This run uses the IHP SG13G2 PDK with a modified .lib file. The gates' delay, capacitance and power values were changed, so the results differ from those of the original IHP SG13G2. The other PDK files (.lef, .gds, wire RC) are unchanged.

## config.mk

```make
export PLATFORM = ihp-sg13g2
export DESIGN_NAME = wave_tbl_seq
export DESIGN_NICKNAME = d
export VERILOG_FILES = /design/src/rtl/wave_tbl_pkg.sv /design/src/rtl/wave_tbl_dwell_ctr.sv /design/src/rtl/wave_tbl_seq.sv
export SDC_FILE = /design/constraint.sdc
export NUM_CORES = 1
export LEC_CHECK = 0
export BUFFER_PORTS_ARGS = -buffer_cell sg13g2_buf_4
export CAP_MARGIN = 5
export CORE_UTILIZATION = 50
export CTS_BUF_LIST = sg13g2_buf_16
export CTS_CLUSTER_DIAMETER = 120
export DETAILED_ROUTE_END_ITERATION = 6
export LIB_FILES = /design/modified/sg13g2_stdcell_typ_1p20V_25C.lib
export PLACE_DENSITY = 0.89
export SYNTH_ARGS = -nofsm -noshare
export SYNTH_HDL_FRONTEND = slang
export SYNTH_SLANG_ARGS = --single-unit
```

## constraint.sdc

```tcl
create_clock -name clk -period 1 [get_ports clk]
set_input_delay 0.2 -clock clk [delete_from_list [all_inputs] [get_ports clk]]
set_output_delay 0.2 -clock clk [all_outputs]
set_load 0.02 [all_outputs]
```

## src/rtl/wave_tbl_pkg.sv

```systemverilog
// Shared state encoding, default widths and address-wrap helper for the wave table sequencer.
// Latency: none (types, constants and a pure function).
// Backpressure: not applicable.
package wave_tbl_pkg;

  typedef enum logic [1:0] {
    ST_IDLE  = 2'd0,
    ST_FETCH = 2'd1,
    ST_EMIT  = 2'd2
  } state_t;

  localparam int WT_A  = 4;
  localparam int WT_D  = 16;
  localparam int WT_DW = 8;

  // Next table entry: back to first after last, otherwise +1 modulo 2**aw
  function automatic logic [31:0] next_addr(input logic [31:0] cur,
                                            input logic [31:0] first,
                                            input logic [31:0] last,
                                            input int unsigned aw);
    logic [31:0] mask;
    mask = (32'd1 << aw) - 32'd1;
    if (cur == last) return first;
    return (cur + 32'd1) & mask;
  endfunction

endpackage

```

## src/rtl/wave_tbl_dwell_ctr.sv

```systemverilog
// Per-entry repeat counter: loads the dwell value, counts down one per transfer.
// Latency: load/dec take effect on the next clock; zero flag is combinational from the count.
// Backpressure: dec is only asserted on an accepted transfer, so stalls simply hold the count.
module wave_tbl_dwell_ctr #(
  parameter int DW = 8
) (
  input  logic          clk,
  input  logic          rst,
  input  logic          load,
  input  logic          dec,
  input  logic [DW-1:0] load_val,
  output logic          zero
);

  logic [DW-1:0] cnt;

  // Load wins over decrement; never wraps below zero
  always_ff @(posedge clk) begin
    if (rst) begin
      cnt <= '0;
    end else if (load) begin
      cnt <= load_val;
    end else if (dec && (cnt != '0)) begin
      cnt <= cnt - DW'(1);
    end
  end

  assign zero = (cnt == '0);

endmodule

```

## src/rtl/wave_tbl_seq.sv

```systemverilog
// Steps the wave table from first_addr to last_addr, emitting each entry dwell+1 times on a valid/ready stream.
// Latency: start in cycle N gives out_valid in N+2; one bubble between entries unless WAVE_TBL_SEQ_PREFETCH_EN.
// Backpressure: out_valid holds with stable data until out_ready; WAVE_TBL_SEQ_PREFETCH_EN removes the inter-entry bubble.
module wave_tbl_seq
  import wave_tbl_pkg::*;
#(
  parameter int A  = WT_A,
  parameter int D  = WT_D,
  parameter int DW = WT_DW
) (
  input  logic          clk,
  input  logic          rst,
  input  logic          start,
  input  logic          stop,
  input  logic          loop_en,
  input  logic [A-1:0]  first_addr,
  input  logic [A-1:0]  last_addr,
  input  logic [DW-1:0] dwell,
  output logic [A-1:0]  tbl_addr,
  input  logic [D-1:0]  tbl_sigA,
  input  logic [D-1:0]  tbl_sigB,
  output logic          out_valid,
  input  logic          out_ready,
  output logic [D-1:0]  out_sigA,
  output logic [D-1:0]  out_sigB,
  output logic [A-1:0]  out_idx,
  output logic          busy,
  output logic          done
);

  state_t        state;
  logic [A-1:0]  addr;
  logic [A-1:0]  first_q;
  logic [A-1:0]  last_q;
  logic [A-1:0]  nxt;
  logic [DW-1:0] dwell_q;
  logic          loop_q;
  logic          stop_pend;

  logic hs;
  logic abort;
  logic finish;
  logic advance;
  logic cnt_zero;
  logic cnt_load;
  logic cnt_dec;

  assign nxt  = A'(next_addr(32'(addr), 32'(first_q), 32'(last_q), A));
  assign busy = (state != ST_IDLE);

`ifdef WAVE_TBL_SEQ_PREFETCH_EN
  // While emitting, look up the following entry so it can be loaded without a bubble
  assign tbl_addr = (state == ST_EMIT) ? nxt : addr;
`else
  assign tbl_addr = addr;
`endif

  // Handshake decode: end of sequence, abort, or step to the next entry
  always_comb begin
    hs       = (state == ST_EMIT) && out_valid && out_ready;
    abort    = stop || stop_pend;
    finish   = hs && (abort || (cnt_zero && (addr == last_q) && !loop_q));
    advance  = hs && cnt_zero && !finish;
    cnt_dec  = hs && !cnt_zero;
    cnt_load = (state == ST_FETCH) && !abort;
`ifdef WAVE_TBL_SEQ_PREFETCH_EN
    cnt_load = cnt_load || advance;
`endif
  end

  wave_tbl_dwell_ctr #(.DW(DW)) u_dwell (
    .clk      (clk),
    .rst      (rst),
    .load     (cnt_load),
    .dec      (cnt_dec),
    .load_val (dwell_q),
    .zero     (cnt_zero)
  );

  // Sequencer FSM with config latches and registered sample outputs
  always_ff @(posedge clk) begin
    if (rst) begin
      state     <= ST_IDLE;
      addr      <= '0;
      first_q   <= '0;
      last_q    <= '0;
      dwell_q   <= '0;
      loop_q    <= 1'b0;
      stop_pend <= 1'b0;
      out_valid <= 1'b0;
      out_sigA  <= '0;
      out_sigB  <= '0;
      out_idx   <= '0;
      done      <= 1'b0;
    end else begin
      done <= 1'b0;
      case (state)
        ST_IDLE: begin
          // stop is ignored here, including when it coincides with start
          if (start) begin
            first_q   <= first_addr;
            last_q    <= last_addr;
            dwell_q   <= dwell;
            loop_q    <= loop_en;
            addr      <= first_addr;
            stop_pend <= 1'b0;
            state     <= ST_FETCH;
          end
        end
        ST_FETCH: begin
          if (abort) begin
            state     <= ST_IDLE;
            stop_pend <= 1'b0;
            done      <= 1'b1;
          end else begin
            out_sigA  <= tbl_sigA;
            out_sigB  <= tbl_sigB;
            out_idx   <= addr;
            out_valid <= 1'b1;
            state     <= ST_EMIT;
          end
        end
        ST_EMIT: begin
          if (finish) begin
            state     <= ST_IDLE;
            out_valid <= 1'b0;
            stop_pend <= 1'b0;
            done      <= 1'b1;
          end else begin
            // A stop without a handshake waits for the current sample to be taken
            if (stop) stop_pend <= 1'b1;
            if (advance) begin
              addr <= nxt;
`ifdef WAVE_TBL_SEQ_PREFETCH_EN
              out_sigA <= tbl_sigA;
              out_sigB <= tbl_sigB;
              out_idx  <= nxt;
`else
              out_valid <= 1'b0;
              state     <= ST_FETCH;
`endif
            end
          end
        end
        default: state <= ST_IDLE;
      endcase
    end
  end

endmodule
```

## ihp-sg13g2_excerpts/config.mk

```make
# Some lines of ihp-sg13g2/config.mk
# A value set with ?= is a default, which the design's own settings replace.
export DONT_USE_CELLS += \
sg13g2_lgcp_1 \
sg13g2_sighold \
sg13g2_slgcp_1 \
sg13g2_dfrbp_2
export MIN_ROUTING_LAYER    ?= Metal2
export MAX_ROUTING_LAYER    ?= Metal5
```

## ihp-sg13g2_excerpts/tech.lef

```lef
# Some lines of ihp-sg13g2/lef/sg13g2_tech.lef
LAYER Metal1
  TYPE ROUTING ;
  DIRECTION HORIZONTAL ;
  PITCH 0.42 ;
  WIDTH 0.16 ;
END Metal1
LAYER Metal2
  TYPE ROUTING ;
  DIRECTION VERTICAL ;
  PITCH 0.48 ;
  WIDTH 0.20 ;
END Metal2
LAYER Metal3
  TYPE ROUTING ;
  DIRECTION HORIZONTAL ;
  PITCH 0.42 ;
  WIDTH 0.20 ;
END Metal3
LAYER Metal4
  TYPE ROUTING ;
  DIRECTION VERTICAL ;
  PITCH 0.48 ;
  WIDTH 0.20 ;
END Metal4
LAYER Metal5
  TYPE ROUTING ;
  DIRECTION HORIZONTAL ;
  PITCH 0.42 ;
  WIDTH 0.20 ;
END Metal5
# Some lines of ihp-sg13g2/lef/sg13g2_stdcell.lef
SITE CoreSite
  CLASS CORE ;
  SIZE 0.48 BY 3.78 ;
END CoreSite
```

## ihp-sg13g2_excerpts/setRC.tcl

```tcl
# Some lines of ihp-sg13g2/setRC.tcl
# Resistance in kohm and capacitance in pF, per um of wire. Final timing uses extracted values instead.
set_layer_rc -layer Metal2 -resistance 2.53519E-03 -capacitance 1.69121E-04
set_layer_rc -layer Metal3 -resistance 1.54329E-03 -capacitance 1.82832E-04
set_layer_rc -layer Metal4 -resistance 6.31424E-04 -capacitance 1.66454E-04
set_layer_rc -layer Metal5 -resistance 6.84051E-04 -capacitance 8.57431E-05
set_wire_rc -signal -resistance 2.07259E-03 -capacitance 1.73072E-04
set_wire_rc -clock -resistance 2.48603E-03 -capacitance 1.44812E-04
```

## ihp-sg13g2_excerpts/modified/cells.lib

```liberty
/* modified .lib: these are not the original PDK's values */
/* An excerpt, not the whole library; the values are the modified ones that the flow read. Cells:
   for some kinds of gate, the type with the most instances after synthesis of run 1. Some cells of
   the worst setup path after layout of run 1 are included. Delay tables are given for some arcs of
   that path, cut to the rows and columns near its slews and loads. Of an arc's conditions, only
   those that set its delay on the path are kept. The other tables are samples, cut to their first
   index points. Other cells, attributes and tables are omitted. */
/* /design/modified/sg13g2_stdcell_typ_1p20V_25C.lib (modified) */
library (sg13g2_stdcell_typ_1p20V_25C) {
  delay_model : table_lookup;
  capacitive_load_unit (1,pf);
  leakage_power_unit : "1pW";
  time_unit : "1ns";
  voltage_unit : "1V";
  input_threshold_pct_fall : 50;
  input_threshold_pct_rise : 50;
  nom_voltage : 1.2;
  output_threshold_pct_fall : 50;
  output_threshold_pct_rise : 50;
  slew_lower_threshold_pct_fall : 20;
  slew_lower_threshold_pct_rise : 20;
  slew_upper_threshold_pct_fall : 80;
  slew_upper_threshold_pct_rise : 80;
  power_lut_template (POWER_7x7ds1) {
    variable_1 : input_transition_time;
    variable_2 : total_output_net_capacitance;
  }
  lu_table_template (TIMING_DELAY_7x7ds1) {
    variable_1 : input_net_transition;
    variable_2 : total_output_net_capacitance;
  }
  power_lut_template (passive_POWER_7x1ds1) {
    variable_1 : input_transition_time;
  }
  cell (sg13g2_a21oi_1) {
    area : 9.072;
    cell_leakage_power : 217.506;
    pin (Y) {
      direction : "output";
      function : "!((A1*A2)+B1)";
      internal_power () {
        related_pin : "B1";
        rise_power (POWER_7x7ds1) {
          index_1 ("0.0186, 0.0966");
          index_2 ("0.001, 0.0234");
          values ( \
            "0.00141106, 0.0016926", \
            "0.00137366, 0.00153601" \
          );
        }
      }
    }
    pin (A1) {
      direction : "input";
      capacitance : 0.00358656;
    }
    pin (A2) {
      direction : "input";
      capacitance : 0.00362889;
    }
    pin (B1) {
      direction : "input";
      capacitance : 0.00342517;
    }
  }
  cell (sg13g2_a221oi_1) {
    area : 14.5152;
    pin (Y) {
      direction : "output";
      function : "!((A1*A2)+(B1*B2)+C1)";
      timing () {
        related_pin : "B2";
        timing_sense : negative_unate;
        timing_type : combinational;
        when : "(A1 * !A2 * B1 * !C1)";
        cell_rise (TIMING_DELAY_7x7ds1) {
          index_1 ("0.0186, 0.0966");
          index_2 ("0.001, 0.0234");
          values ( \
            "0.108409, 0.309969", \
            "0.13763, 0.340966" \
          );
        }
      }
    }
    pin (A1) {
      direction : "input";
      capacitance : 0.00353019;
    }
    pin (A2) {
      direction : "input";
      capacitance : 0.00357294;
    }
    pin (B1) {
      direction : "input";
      capacitance : 0.00348019;
    }
    pin (B2) {
      direction : "input";
      capacitance : 0.0035945;
    }
    pin (C1) {
      direction : "input";
      capacitance : 0.00339852;
    }
  }
  cell (sg13g2_and3_1) {
    area : 12.7008;
    cell_leakage_power : 187.727;
    pin (X) {
      direction : "output";
      function : "(A*B*C)";
      timing () {
        related_pin : "B";
        timing_sense : positive_unate;
        timing_type : combinational;
        cell_fall (TIMING_DELAY_7x7ds1) {
          index_1 ("0.0966, 0.174");
          index_2 ("0.001, 0.0234");
          values ( \
            "0.0901982, 0.141845", \
            "0.111551, 0.1647" \
          );
        }
      }
    }
    pin (A) {
      direction : "input";
      capacitance : 0.00286536;
    }
    pin (B) {
      direction : "input";
      capacitance : 0.00284128;
    }
    pin (C) {
      direction : "input";
      capacitance : 0.0028504;
    }
  }
  cell (sg13g2_buf_1) {
    area : 7.2576;
    cell_leakage_power : 125.761;
    pin (X) {
      direction : "output";
      function : "A";
      timing () {
        related_pin : "A";
        timing_sense : positive_unate;
        timing_type : combinational;
        cell_rise (TIMING_DELAY_7x7ds1) {
          index_1 ("0.0186, 0.0966");
          index_2 ("0.001, 0.0234, 0.039");
          values ( \
            "0.054671, 0.126847, 0.17478", \
            "0.0912717, 0.164151, 0.212163" \
          );
        }
      }
    }
    pin (A) {
      direction : "input";
      capacitance : 0.00248973;
    }
  }
  cell (sg13g2_dfrbpq_1) {
    area : 48.9888;
    cell_leakage_power : 786.195;
    pin (Q) {
      direction : "output";
      function : "IQ";
      timing () {
        related_pin : "CLK";
        timing_sense : non_unate;
        timing_type : rising_edge;
        cell_fall (TIMING_DELAY_7x7ds1) {
          index_1 ("0.0186, 0.0966, 0.174");
          index_2 ("0.001, 0.0234");
          values ( \
            "0.0910282, 0.12338", \
            "0.113217, 0.145643", \
            "0.128134, 0.160543" \
          );
        }
      }
    }
    pin (CLK) {
      direction : "input";
      capacitance : 0.00254811;
      internal_power () {
        rise_power (passive_POWER_7x1ds1) {
          index_1 ("0.0186, 0.0966, 0.174");
          values ( \
            "0.0055234, 0.00533025, 0.00534345" \
          );
        }
      }
    }
    pin (D) {
      direction : "input";
      capacitance : 0.00130605;
    }
    pin (RESET_B) {
      direction : "input";
      capacitance : 0.00467973;
    }
    ff (IQ,IQN) {
      clear : "RESET_B'";
      clocked_on : "CLK";
      next_state : "D";
    }
  }
  cell (sg13g2_inv_1) {
    area : 5.4432;
    cell_leakage_power : 82.5342;
    pin (Y) {
      direction : "output";
      function : "!(A)";
      timing () {
        related_pin : "A";
        timing_sense : negative_unate;
        timing_type : combinational;
        cell_rise (TIMING_DELAY_7x7ds1) {
          index_1 ("0.0186, 0.0966, 0.174");
          index_2 ("0.001, 0.0234, 0.039");
          values ( \
            "0.0156292, 0.0645216, 0.0973841", \
            "0.0302734, 0.096808, 0.13098", \
            "0.0375891, 0.122383, 0.16054" \
          );
        }
      }
    }
    pin (A) {
      direction : "input";
      capacitance : 0.00266673;
    }
  }
  cell (sg13g2_mux2_1) {
    area : 18.144;
    cell_leakage_power : 258.656;
    pin (X) {
      direction : "output";
      function : "(!S*A0)+(S*A1)";
      timing () {
        related_pin : "A0";
        timing_sense : positive_unate;
        timing_type : combinational;
        cell_rise (TIMING_DELAY_7x7ds1) {
          index_1 ("0.0186, 0.0966, 0.174");
          index_2 ("0.001, 0.0234");
          values ( \
            "0.0629876, 0.119291", \
            "0.0913016, 0.14787", \
            "0.110569, 0.16785" \
          );
        }
      }
    }
    pin (A0) {
      direction : "input";
      capacitance : 0.00336447;
    }
    pin (A1) {
      direction : "input";
      capacitance : 0.00349038;
    }
    pin (S) {
      direction : "input";
      capacitance : 0.00611088;
    }
  }
  cell (sg13g2_nand2_1) {
    area : 7.2576;
    cell_leakage_power : 131.618;
    pin (Y) {
      direction : "output";
      function : "!(A*B)";
      internal_power () {
        related_pin : "B";
        rise_power (POWER_7x7ds1) {
          index_1 ("0.0186, 0.0966");
          index_2 ("0.001, 0.0234");
          values ( \
            "0.00178388, 0.0019188", \
            "0.00164437, 0.00179431" \
          );
        }
      }
    }
    pin (A) {
      direction : "input";
      capacitance : 0.00242418;
    }
    pin (B) {
      direction : "input";
      capacitance : 0.00250162;
    }
  }
  cell (sg13g2_nand3_1) {
    area : 9.072;
    pin (Y) {
      direction : "output";
      function : "!(A*B*C)";
      timing () {
        related_pin : "A";
        timing_sense : negative_unate;
        timing_type : combinational;
        cell_fall (TIMING_DELAY_7x7ds1) {
          index_1 ("0.0966, 0.174, 0.3294");
          index_2 ("0.001, 0.0234, 0.039");
          values ( \
            "0.0479002, 0.149786, 0.214365", \
            "0.0590869, 0.174107, 0.239964", \
            "0.0746207, 0.214733, 0.287126" \
          );
        }
      }
    }
    pin (A) {
      direction : "input";
      capacitance : 0.00241901;
    }
    pin (B) {
      direction : "input";
      capacitance : 0.00252797;
    }
    pin (C) {
      direction : "input";
      capacitance : 0.0025025;
    }
  }
  cell (sg13g2_nor2_1) {
    area : 7.2576;
    cell_leakage_power : 96.1913;
    pin (Y) {
      direction : "output";
      function : "!(A+B)";
    }
    pin (A) {
      direction : "input";
      capacitance : 0.00319271;
    }
    pin (B) {
      direction : "input";
      capacitance : 0.00306501;
    }
  }
  cell (sg13g2_nor4_2) {
    area : 21.7728;
    pin (Y) {
      direction : "output";
      function : "!(A+B+C+D)";
      timing () {
        related_pin : "B";
        timing_sense : negative_unate;
        timing_type : combinational;
        cell_rise (TIMING_DELAY_7x7ds1) {
          index_1 ("0.0186, 0.0966");
          index_2 ("0.001, 0.0468, 0.078");
          values ( \
            "0.0691613, 0.247786, 0.36772", \
            "0.0856518, 0.26514, 0.385314" \
          );
        }
      }
    }
    pin (A) {
      direction : "input";
      capacitance : 0.00604682;
    }
    pin (B) {
      direction : "input";
      capacitance : 0.00600302;
    }
    pin (C) {
      direction : "input";
      capacitance : 0.00595566;
    }
    pin (D) {
      direction : "input";
      capacitance : 0.00581067;
    }
  }
  cell (sg13g2_o21ai_1) {
    area : 9.072;
    cell_leakage_power : 129.173;
    pin (Y) {
      direction : "output";
      function : "!((A1+A2)*B1)";
      timing () {
        related_pin : "A1";
        timing_sense : negative_unate;
        timing_type : combinational;
        cell_rise (TIMING_DELAY_7x7ds1) {
          index_1 ("0.0186, 0.0966");
          index_2 ("0.001, 0.0234");
          values ( \
            "0.0748625, 0.250462", \
            "0.10679, 0.286756" \
          );
        }
      }
    }
    pin (A1) {
      direction : "input";
      capacitance : 0.00316926;
    }
    pin (A2) {
      direction : "input";
      capacitance : 0.00314016;
    }
    pin (B1) {
      direction : "input";
      capacitance : 0.00301705;
    }
  }
  cell (sg13g2_or2_1) {
    area : 9.072;
    cell_leakage_power : 162.002;
    pin (X) {
      direction : "output";
      function : "(A+B)";
      timing () {
        related_pin : "A";
        timing_sense : positive_unate;
        timing_type : combinational;
        cell_rise (TIMING_DELAY_7x7ds1) {
          index_1 ("0.0186, 0.0966");
          index_2 ("0.001, 0.0234, 0.039");
          values ( \
            "0.049039, 0.106437, 0.144223", \
            "0.0813714, 0.139224, 0.177057" \
          );
        }
      }
    }
    pin (A) {
      direction : "input";
      capacitance : 0.00281437;
    }
    pin (B) {
      direction : "input";
      capacitance : 0.00261872;
    }
  }
  cell (sg13g2_tiehi) {
    area : 7.2576;
    cell_leakage_power : 101.035;
    pin (L_HI) {
      direction : "output";
      function : "1";
    }
  }
  cell (sg13g2_xor2_1) {
    area : 14.5152;
    cell_leakage_power : 308.644;
    pin (X) {
      direction : "output";
      function : "(A^B)";
      timing () {
        related_pin : "A";
        timing_sense : positive_unate;
        timing_type : combinational;
        when : "!B";
        cell_fall (TIMING_DELAY_7x7ds1) {
          index_1 ("0.0186, 0.0966, 0.174");
          index_2 ("0.001, 0.0234, 0.039");
          values ( \
            "0.0648661, 0.110401, 0.136607", \
            "0.0862707, 0.132555, 0.158892", \
            "0.100657, 0.148224, 0.174742" \
          );
        }
      }
    }
    pin (A) {
      direction : "input";
      capacitance : 0.00695178;
    }
    pin (B) {
      direction : "input";
      capacitance : 0.00621409;
    }
  }
}
```

The following results are with the modified .lib, not the original.
# --- Use of the excerpt's cells after synthesis of run 1 ---
synth_cell_usage:
  columns: ["cell", "count", "area_um2"]
  rows:
  - ["nand2_1", 122, 885.4]
  - ["dfrbpq_1", 70, 3429.2]
  - ["a21oi_1", 62, 562.5]
  - ["buf_1", 20, 145.2]
  - ["nor2_1", 13, 94.3]
  - ["o21ai_1", 11, 99.8]
  - ["inv_1", 8, 43.5]
  - ["a221oi_1", 5, 72.6]
  - ["xor2_1", 5, 72.6]
  - ["and3_1", 5, 63.5]
  - ["mux2_1", 4, 72.6]
  - ["nand3_1", 4, 36.3]
  - ["nor4_2", 2, 43.5]
  - ["or2_1", 2, 18.1]
  - ["tiehi", 1, 7.3]
  - ["other types (12)", 30, 322.9]
  - ["all cells", 364, 5969.3]

# --- Slew, load and delay along the final worst setup path of run 1 ---
# Loads are pin plus wire capacitance. Wire resistance can move a delay away from a plain table lookup.
layout_path_start:
  path_kind: "register to register"
  launch_clk_at_ns: 0.2383
layout_arcs:
  columns: ["cell", "arc", "edges", "input_wire_delay_ns", "input_transition_ns", "load_cap_pF", "arc_delay_ns", "out_arrival_ns"]
  rows:
  - ["dfrbpq_1", "CLK to Q", "rise to fall", 0.0000, 0.0256, 0.0145, 0.1124, 0.3507]
  - ["xor2_1", "A to X", "fall to fall", 0.0002, 0.0311, 0.0073, 0.0811, 0.4320]
  - ["nor4_2", "B to Y", "fall to rise", 0.0000, 0.0471, 0.0337, 0.2025, 0.6345]
  - ["nand3_1", "A to Y", "rise to fall", 0.0010, 0.2141, 0.0214, 0.1735, 0.8090]
  - ["and3_1", "B to X", "fall to fall", 0.0002, 0.1544, 0.0049, 0.1153, 0.9245]
  - ["a221oi_1", "B2 to Y", "fall to rise", 0.0000, 0.0264, 0.0055, 0.1515, 1.0761]
layout_path_end:
  arrival_time_ns: 1.0761
  required_ns: 1.1497
  setup_slack_ns: 0.0736

The following results are with the modified .lib, not the original.
==> results.toml, run 1 <==
[cts]
h-tree-depth = 4
cts_tree = "built"
cts-buffers-inserted = 17
cts_num_sinks = 70
clock_latency_ns = 0.24
clk_pin_slew_ns = 0.03
cts_root_buf = "buf_16"
cts_hold_buffers = 0
cts_max_path_buffers = 2

[detailed_routing]
routed_wl_um = 12600
routed_via_density = 5.24
ant_nets = 0
vias = 3018
route.detailed.drc = 0
wl_metal4_um = 531
wl_metal2_um = 6870
drt_first_pass_iters = 4
wl_metal3_um = 5210
avgRoutedWirePerCell_um = 21.9
drt-initial-drc-count = 214

[critical_path]
max_stage_delay_ns = 0.20
crit_path_end_kind = "flip-flop"
cp-start-kind = "flip-flop"
worst_ep_arrival_time_ns = 1.08
critical_path_required_ns = 1.15
critical_path.reg2reg.endpoint = "tbl_addr[3]"
cpLargestDelayFamily = "simple AND/OR/NAND/NOR gates"
crit_fanout = 5
cpMaxStageDelayCell = "nor4_2"
reg2reg_depth = 5
worstSetupPathType = "flip-flop to flip-flop"
worst-path-buf-inv = 0
r2r-start = "last_q[0]"
crit_chain = "xor2_1 -> nor4_2 -> nand3_1 -> and3_1 -> a221oi_1"
r2r_slack_ns = 0.07

[timing]
period_needed_ns = 0.926
maxSlewViolCount = 0
setup_viol = 0
relSlewSlack_pct = 91.0
rsz0062_at_grt = "true"
setup_ws_ns = 0.0736
drv_fanout = 1
timing.fmax_ghz = 1.08
hold_viol = 0
tightest_slew_ns = 0.226
min_period_over_period_pct = 92.6
clock_skew_ns = 0.00652

[place]
hpwl_um = 9930
io_buffers = 96
place_ws_ns = 0.0184
gp_congestion = 0.564

[logic_synthesis]
synth.area.top_cells = "dfrbpq_1 (57%), nand2_1 (15%), a21oi_1 (9.4%), buf_1 (2.4%), o21ai_1 (1.7%)"
ys_warn_count = 1
yosysTopAreaCell = "dfrbpq_1"
syn_avg_cell_area_um2 = 16.4
synth_cells = 364
synth_cell_types = 27
synth_flop_cell = "dfrbpq_1"
yosysTopAreaCellShare_pct = 57.4
yosysSeqAreaShare_pct = 57.4
yosysMostFrequentCell = "nand2_1"
mappedNetlistArea_um2 = 5970
synth_commonest_cells = "nand2_1 (122), dfrbpq_1 (70), a21oi_1 (62)"
ys_seq_elements = 70

[global_route]
antenna_found_initial = 0
grt_usage_pct = 8.59
grt_pass1_wl_um = 20200
grt_start_max_net_pins = 17
grt_pass1_vias = 3058
overflow = 0

[floorplan]
pin_count = 97
tap-cell-count = 0
start_util_pct = 51.8
die_area_um2 = 20800
rows = 28
dieWidth_um = 144
core_um2 = 11500
die_h_um = 144

[pwr]
totalPowerFinal_uw = 5230
p_clk_share_pct = 46.4
power_switching_share_pct = 29.2
combPwrFrac_pct = 13.8
p_switching_uw = 1530
powerDensity_nw_per_um2 = 586
cellInternalPower_uw = 3700
vdd_drop_max_v = 0.00525
p_seq_share_pct = 39.8
p_leak_uw = 0.368

[flow_run]
drv_cap = 0

[outcome]
failed_checks = "fanout limit"
status = "finished with violations"

[layout]
fin_nets = 622
area_growth_pct = 49.5
drive_above_1_share_pct = 23.1
diodes = 0

[hold_path]
min_from = "dwell[0]"
holdPathEnd = "dwell_q[0]"
min_path_cells = 3
hp-class = "primary input to flip-flop"
[final cells by class]
class                           instances  area, µm²
Fill cell                             462       2610
Sequential cell                        70       3430
Tie cell                               70        508
Timing Repair Buffer                  136       1760
Inverter                                8       43.5
Multi-Input combinational cell        265       2360
Clock buffer                           17        771
Clock inverter                         10       54.4
[logic make-up (layout without fill, tap and decap cells)]
| family | count (synthesis) | after routing | synth area share, % |
|---|---|---|---|
| AOI/OAI and AO/OA | 79 | 79 | 12.5 |
| xor gates and xnor gates | 9 | 9 | 2.19 |
| and+or+nand+nor | 173 | 173 | 23.4 |
| buffers and inverters | 28 | 171 | 3.16 |
| muxes | 4 | 4 | 1.22 |
| other | 1 | 70 | 0.122 |
| DFF | 70 | 70 | 57.4 |
[per-stage QoR]
| step | area, µm² | hold slack [ns] | util, % | TNS (ns) | std cells |
|---|---|---|---|---|---|
| after floorplan | 6470 | 0.180 | - | 0 | 433 |
| after global placement | 8070 | 0.187 | 70.0 | 0 | 547 |
| after detailed placement | 8070 | 0.190 | 70.0 | 0 | 547 |
| after CTS | 8900 | 0.0836 | 77.2 | 0 | 574 |
| after global routing | 8930 | 0.0584 | 77.4 | -0.0438 | 576 |
| final | 8930 | 0.103 | 77.4 | 0 | 576 |
[tightest hold or removal path, stage by stage]
cell and delay, ns:
buf_4 0.06, nand2_1 0.02, a21oi_1 0.04
[registers in the layout, summed over array words and instances (netlist names)]
name,cells
out_sigA,16
out_sigB,16
dwell_q,8
u_dwell.cnt,8
first_q,4
last_q,4
out_idx,4
tbl_addr,4
state,2
done,1
loop_q,1
out_valid,1
stop_pend,1
[worst max-delay path by stage]
stage | slack, ns | startpoint | endpoint | depth (start not counted)
after detailed placement | 0.02 | stop | tbl_addr[3] | 7
final | 0.07 | last_q[0] | tbl_addr[3] | 5
after global routing | -0.03 | last_q[1] | tbl_addr[3] | 5
after floorplan | 0.13 | u_dwell.cnt[0] | tbl_addr[0] | 5
after CTS | 0.03 | u_dwell.cnt[0] | tbl_addr[3] | 6
after global placement | 0.08 | out_ready | tbl_addr[1] | 6
[power by group through the flow]
stage               logic [µW]  clock network [µW]  registers, µW
finish                     723                2430           2080
global route               811                2600           2090
CTS                        712                2470           2080
detailed placement         703                   0           2090
global placement           680                   0           2090
floorplan                  357                   0           2130
[repair_timing]
item | CTS | global route
setup endpoints to repair | 0 | 4
setup buffers | 0 | 2
gates resized for setup | 0 | 3
[cell usage in the layout, fill, tap and decap left out, drive strengths merged]
master    n
a221oi    5
o21ai    11
nor4      7
nand4     2
nand2b    5
or2       3
and3      5
nand3     4
inv      18
xor2      5
xnor2     4
a22oi     1
nand2   123
buf     153
nor3      3
and2      3
a21oi    62
dfrbpq   70
nor2b     4
nor2     13
tiehi    70
mux2      4
or4       1
[per-layer routing]
layer   GRT usage, %  vias up  share of wire, %
Metal1             -     1609                 -
Metal2          23.1     1317                54
Metal3          12.5       92                41
Metal4         0.153        0               4.2
Metal5             0        -                 0
(Power assumes the default switching activity.)
==> run 2: changes to the inputs <==
--- a/config.mk
+++ b/config.mk
@@ -7,6 +7,7 @@
 export LEC_CHECK = 0
 export BUFFER_PORTS_ARGS = -buffer_cell sg13g2_buf_4
 export CAP_MARGIN = 5
+export CORE_ASPECT_RATIO = 0.9
 export CORE_UTILIZATION = 50
 export CTS_BUF_LIST = sg13g2_buf_16
 export CTS_CLUSTER_DIAMETER = 120
The following results are with the modified .lib, not the original.
==> results.toml, run 2 (synthesis results as in run 1) <==
[outcome]
status = "finished with violations"
failed_checks = "fanout limit"

[pwr]
p_switching_uw = 1490
combPwrFrac_pct = 13.6
p_seq_share_pct = 40.2
p_leak_uw = 0.374
vdd_drop_max_v = 0.0116
powerDensity_nw_per_um2 = 582
p_clk_share_pct = 46.3
power_switching_share_pct = 28.7
cellInternalPower_uw = 3700

[floorplan]
tap-cell-count = 0
die_h_um = 139
dieWidth_um = 150
die_area_um2 = 20800
start_util_pct = 51.0
core_um2 = 11700
rows = 27
pin_count = 97

[cts]
cts_max_path_buffers = 2
clock_latency_ns = 0.24
cts-buffers-inserted = 17
cts_tree = "built"
clk_pin_slew_ns = 0.03
cts_hold_buffers = 0
cts_setup_buffers = 0
cts_num_sinks = 70
cts_root_buf = "buf_16"
h-tree-depth = 4

[layout]
drive_above_1_share_pct = 23.1
diodes = 0
final_cells = 576
area_growth_pct = 49.4
layout_common_cells = "nand2_1 (122), buf_4 (97), dfrbpq_1 (70), tiehi (70), a21oi_1 (62)"
nFillCells = 517
final_common_cell = "nand2_1"
top_regs = "out_sigA: 16 flops, out_sigB: 16 flops"
fin_nets = 622

[critical_path]
worstSetupPathType = "flip-flop to flip-flop"
worst_ep_arrival_time_ns = 1.08
cpMaxStageDelayCell = "or4_2"
critical_path_required_ns = 1.17
cp-start-kind = "flip-flop"
reg2reg_depth = 6
max_stage_delay_ns = 0.23
cpLargestDelayFamily = "simple AND/OR/NAND/NOR gates"
r2r_slack_ns = 0.09
r2r-start = "u_dwell.cnt[0]"
crit_path_end_kind = "flip-flop"
crit_fanout = 4
crit_chain = "buf_1 -> or4_2 -> nor4_2 -> nand2b_1 -> a221oi_1 -> nor2_1"
worst-path-buf-inv = 1
critical_path.reg2reg.endpoint = "u_dwell.cnt[6]"

[timing]
drv_fanout = 1
maxSlewViolCount = 0
clock_skew_ns = 0.00764
rsz0062_at_grt = "false"
setup_viol = 0
hold_viol = 0
tightest_slew_ns = 0.192
min_period_over_period_pct = 91.1
timing.fmax_ghz = 1.10
period_needed_ns = 0.911
relSlewSlack_pct = 92.3
fin_setup_tns_ns = 0

[detailed_routing]
avgRoutedWirePerCell_um = 21.5
drt_first_pass_iters = 4
ant_nets = 0
routed_wl_um = 12400
route.detailed.drc = 0
routed_via_density = 5.09
vias = 2934
drt-initial-drc-count = 152

[place]
placed_cells = 549
io_buffers = 96
hpwl_um = 10000
gp_congestion = 0.498

[global_route]
antenna_found_initial = 0
grt_pass1_vias = 3047
grt_pass1_wl_um = 19600
grt_use_metal2_pct = 21.9
grt_usage_pct = 8.28
gr-usage-metal4_pct = 0
grt_start_max_net_pins = 17
overflow = 0
busiest_layer = "Metal2"
grtUsagemetal3_pct = 12.2

[hold_path]
min_path_cells = 3
holdPathEnd = "out_sigB[15]"
min_from = "tbl_sigB[15]"
hp-class = "primary input to flip-flop"

[flow_run]
drv_cap = 0
run 2: how the worst max path moves through the flow:
stage / from / endpoint / slack [ns] / depth (start not counted)
2_1_floorplan: u_dwell.cnt[0] / tbl_addr[0] / 0.13 / 5
3_3_place_gp: stop / out_sigA[1] / 0.08 / 7
3_5_place_dp: stop / out_sigB[14] / 0.05 / 7
4_1_cts: u_dwell.cnt[0] / u_dwell.cnt[6] / 0.05 / 6
5_1_grt: u_dwell.cnt[0] / u_dwell.cnt[6] / 0.03 / 6
6_report: u_dwell.cnt[0] / u_dwell.cnt[6] / 0.09 / 6
run 2: through the flow:
step / power, µW / instance area (µm²) / setup slack [ns] / utilization [%] / hold slack [ns]
2_1_floorplan: 2490 / 6470 / 0.128 / - / 0.180
3_3_place_gp: 2770 / 8080 / 0.0791 / 69.0 / 0.187
3_5_place_dp: 2800 / 8080 / 0.0491 / 69.0 / 0.191
4_1_cts: 5230 / 8910 / 0.0497 / 76.1 / 0.0801
5_1_grt: 5450 / 8920 / 0.0270 / 76.2 / 0.0876
6_report: 5190 / 8920 / 0.0892 / 76.2 / 0.104
run 2: cell type report:
cell class | instances | area (µm²) | share of cell area [%]
repair buffers | 136 | 1760 | 19.7
clock buffers | 17 | 771 | 8.65
flip-flops and latches | 70 | 3430 | 38.5
inverters | 8 | 43.5 | 0.488
tie cells | 70 | 508 | 5.70
multi-input cells | 265 | 2360 | 26.4
clock inverters | 10 | 54.4 | 0.610
run 2: power by group through the flow:
| stage | clock network (µW) | logic, µW | registers (µW) |
|---|---|---|---|
| finish | 2400 | 706 | 2080 |
| global route | 2560 | 795 | 2100 |
| CTS | 2440 | 705 | 2080 |
| detailed placement | 0 | 697 | 2100 |
| global placement | 0 | 675 | 2090 |
| floorplan | 0 | 357 | 2130 |
run 2: per-layer routing:
| layer | wire (µm) | up-vias | share of wire (%) |
|---|---|---|---|
| Metal5 | 0 | - | 0 |
| Metal2 | 7110 | 1265 | 58 |
| Metal1 | - | 1625 | - |
| Metal3 | 5080 | 44 | 41 |
| Metal4 | 177 | 0 | 1.4 |
run 2: worst reg2reg max path, stage by stage (launching register included):
cell and delay, ns:
dfrbpq_1 0.11, buf_1 0.11, or4_2 0.23, nor4_2 0.16, nand2b_1 0.08, a221oi_1 0.13
nor2_1 0.04
run 2: what timing repair did:
| action | in CTS | in global routing |
|---|---|---|
| hold endpoints to repair | 0 | 0 |
| setup endpoints to repair | 0 | 2 |
| resized for setup | 0 | 1 |
==> run 3: changes to the inputs <==
--- a/config.mk
+++ b/config.mk
@@ -9,7 +9,6 @@
 export CAP_MARGIN = 5
 export CORE_ASPECT_RATIO = 0.9
 export CORE_UTILIZATION = 50
-export CTS_BUF_LIST = sg13g2_buf_16
 export CTS_CLUSTER_DIAMETER = 120
 export DETAILED_ROUTE_END_ITERATION = 6
 export LIB_FILES = /design/modified/sg13g2_stdcell_typ_1p20V_25C.lib
The following results are with the modified .lib, not the original.
==> results.toml, run 3 (synthesis results as in run 1) <==
[critical_path]
crit_fanout = 5
cp-start-kind = "flip-flop"
crit_chain = "nor2_1 -> inv_1 -> buf_4"
worst-path-buf-inv = 2
critical_path_required_ns = 0.80
r2r_slack_ns = 0.10
cpMaxStageDelayCell = "dfrbpq_1"
worstSetupPathType = "flip-flop to output port"
crit_path_end_kind = "output port"
worst_ep_arrival_time_ns = 0.73
reg2reg_depth = 7
cpLargestDelayFamily = "buffers and inverters"
r2r-start = "state[0]"
critical_path.reg2reg.endpoint = "out_sigA[12]"
max_stage_delay_ns = 0.12

[detailed_routing]
routed_wl_um = 13900
ant_nets = 0
drt-initial-drc-count = 208
routed_via_density = 5.14
drt_first_pass_iters = 4
vias = 3198
avgRoutedWirePerCell_um = 22.3
route.detailed.drc = 0

[hold_path]
holdPathEnd = "stop_pend"
hp-class = "primary input to flip-flop"
min_path_cells = 4
min_from = "start"

[outcome]
status = "finished with violations"
failed_checks = "fanout limit"

[timing]
min_period_over_period_pct = 92.7
period_needed_ns = 0.927
tightest_slew_ns = 0.224
fin_setup_tns_ns = 0
hold_viol = 0
setup_viol = 0
drv_fanout = 1
hold_slack_ns = 0.0304
maxSlewViolCount = 0
relSlewSlack_pct = 91.1
rsz0062_at_grt = "false"
timing.fmax_ghz = 1.08
clock_skew_ns = 0.00771

[floorplan]
pin_count = 97
start_util_pct = 51.0
core_um2 = 11700
dieWidth_um = 150
die_h_um = 139
die_area_um2 = 20800
tap-cell-count = 0
rows = 27

[cts]
cts_tree = "built"
clock_latency_ns = 0.39
h-tree-depth = 4
cts_num_sinks = 70
cts_max_path_buffers = 2
cts_root_buf = "buf_4"
cts-buffers-inserted = 17
clk_pin_slew_ns = 0.04

[pwr]
vdd_drop_max_v = 0.00712
powerDensity_nw_per_um2 = 468
totalPowerFinal_uw = 4370
p_leak_uw = 0.338

[layout]
drive_above_1_share_pct = 21.4
area_growth_pct = 56.2
fin_nets = 668
layout_common_cells = "nand2_1 (122), buf_4 (98), dfrbpq_1 (70), tiehi (70), a21oi_1 (62)"
diodes = 0
top_regs = "out_sigA: 16 flops, out_sigB: 16 flops"
final_common_cell = "nand2_1"
nFillCells = 480
seqCellArea_um2 = 3430
multi_input_area_um2 = 2360

[global_route]
overflow = 0
antenna_found_initial = 0
grt_pass1_vias = 3259
grt_start_max_net_pins = 17
grt_pass1_wl_um = 21900
grt_usage_pct = 9.29

[place]
io_buffers = 96
gp_congestion = 0.498
hpwl_um = 10000

[flow_run]
drv_cap = 0
==> run 3: changes by cell type in the layout (fill, tap and decap cells not counted), sizes merged <==
cell / delta
dlygate4sd3: +50
buf: -4
==> run 3: how the worst max path moves through the flow <==
stage	from	slack (ns)	cells after the start	end
floorplan	u_dwell.cnt[0]	0.13	5	tbl_addr[0]
global placement	stop	0.08	7	out_sigA[1]
detailed placement	stop	0.05	7	out_sigB[14]
CTS	state[0]	0.05	3	busy
global route	state[1]	0.002	3	busy
finish	state[1]	0.07	3	busy
==> run 3: where the power goes <==
group | switching, µW | internal [µW]
sequential | 96.3 | 2000
combinational | 446 | 328
clock | 782 | 718
total | 1320 | 3040
==> run 3: stage by stage <==
stage / cell area (µm²) / setup WS [ns] / utilization (%) / std cells
2_1_floorplan: 6470 / 0.128 / - / 433
3_3_place_gp: 8080 / 0.0791 / 69.0 / 549
3_5_place_dp: 8080 / 0.0491 / 69.0 / 549
4_1_cts: 9320 / 0.0530 / 79.6 / 622
5_1_grt: 9330 / 0.00200 / 79.7 / 622
6_report: 9330 / 0.0730 / 79.7 / 622
==> run 3: cell type report <==
class                   instances  share of cell area [%]
repair buffers                182                    27.3
tie cells                      70                    5.45
clock inverters                10                   0.584
inverters                       8                   0.467
flip-flops and latches         70                    36.8
multi-input cells             265                    25.3
clock buffers                  17                    4.20
==> run 3: timing repair <==
action,4_1_cts,5_1_grt
setup buffers,0,0
setup endpoints to repair,4,1
hold buffers,50,0
resized for setup,0,1
hold endpoints to repair,51,0
==> run 3: worst register-to-register path, delay by kind of cell, from the launching register on <==
| family | cells | stage delay (ns) |
|---|---|---|
| buffers and inverters | 3 | 0.27 |
| AND/OR/NAND/NOR | 3 | 0.30 |
| AO/OA/AOI/OAI | 1 | 0.12 |
| flip-flops | 1 | 0.13 |
==> run 3: metal layers <==
| layer | track usage, % | up-vias | wire [µm] |
|---|---|---|---|
| Metal4 | 0.0429 | 0 | 363 |
| Metal1 | - | 1711 | - |
| Metal3 | 12.4 | 78 | 5280 |
| Metal2 | 26.1 | 1409 | 8220 |
| Metal5 | 0 | - | 0 |
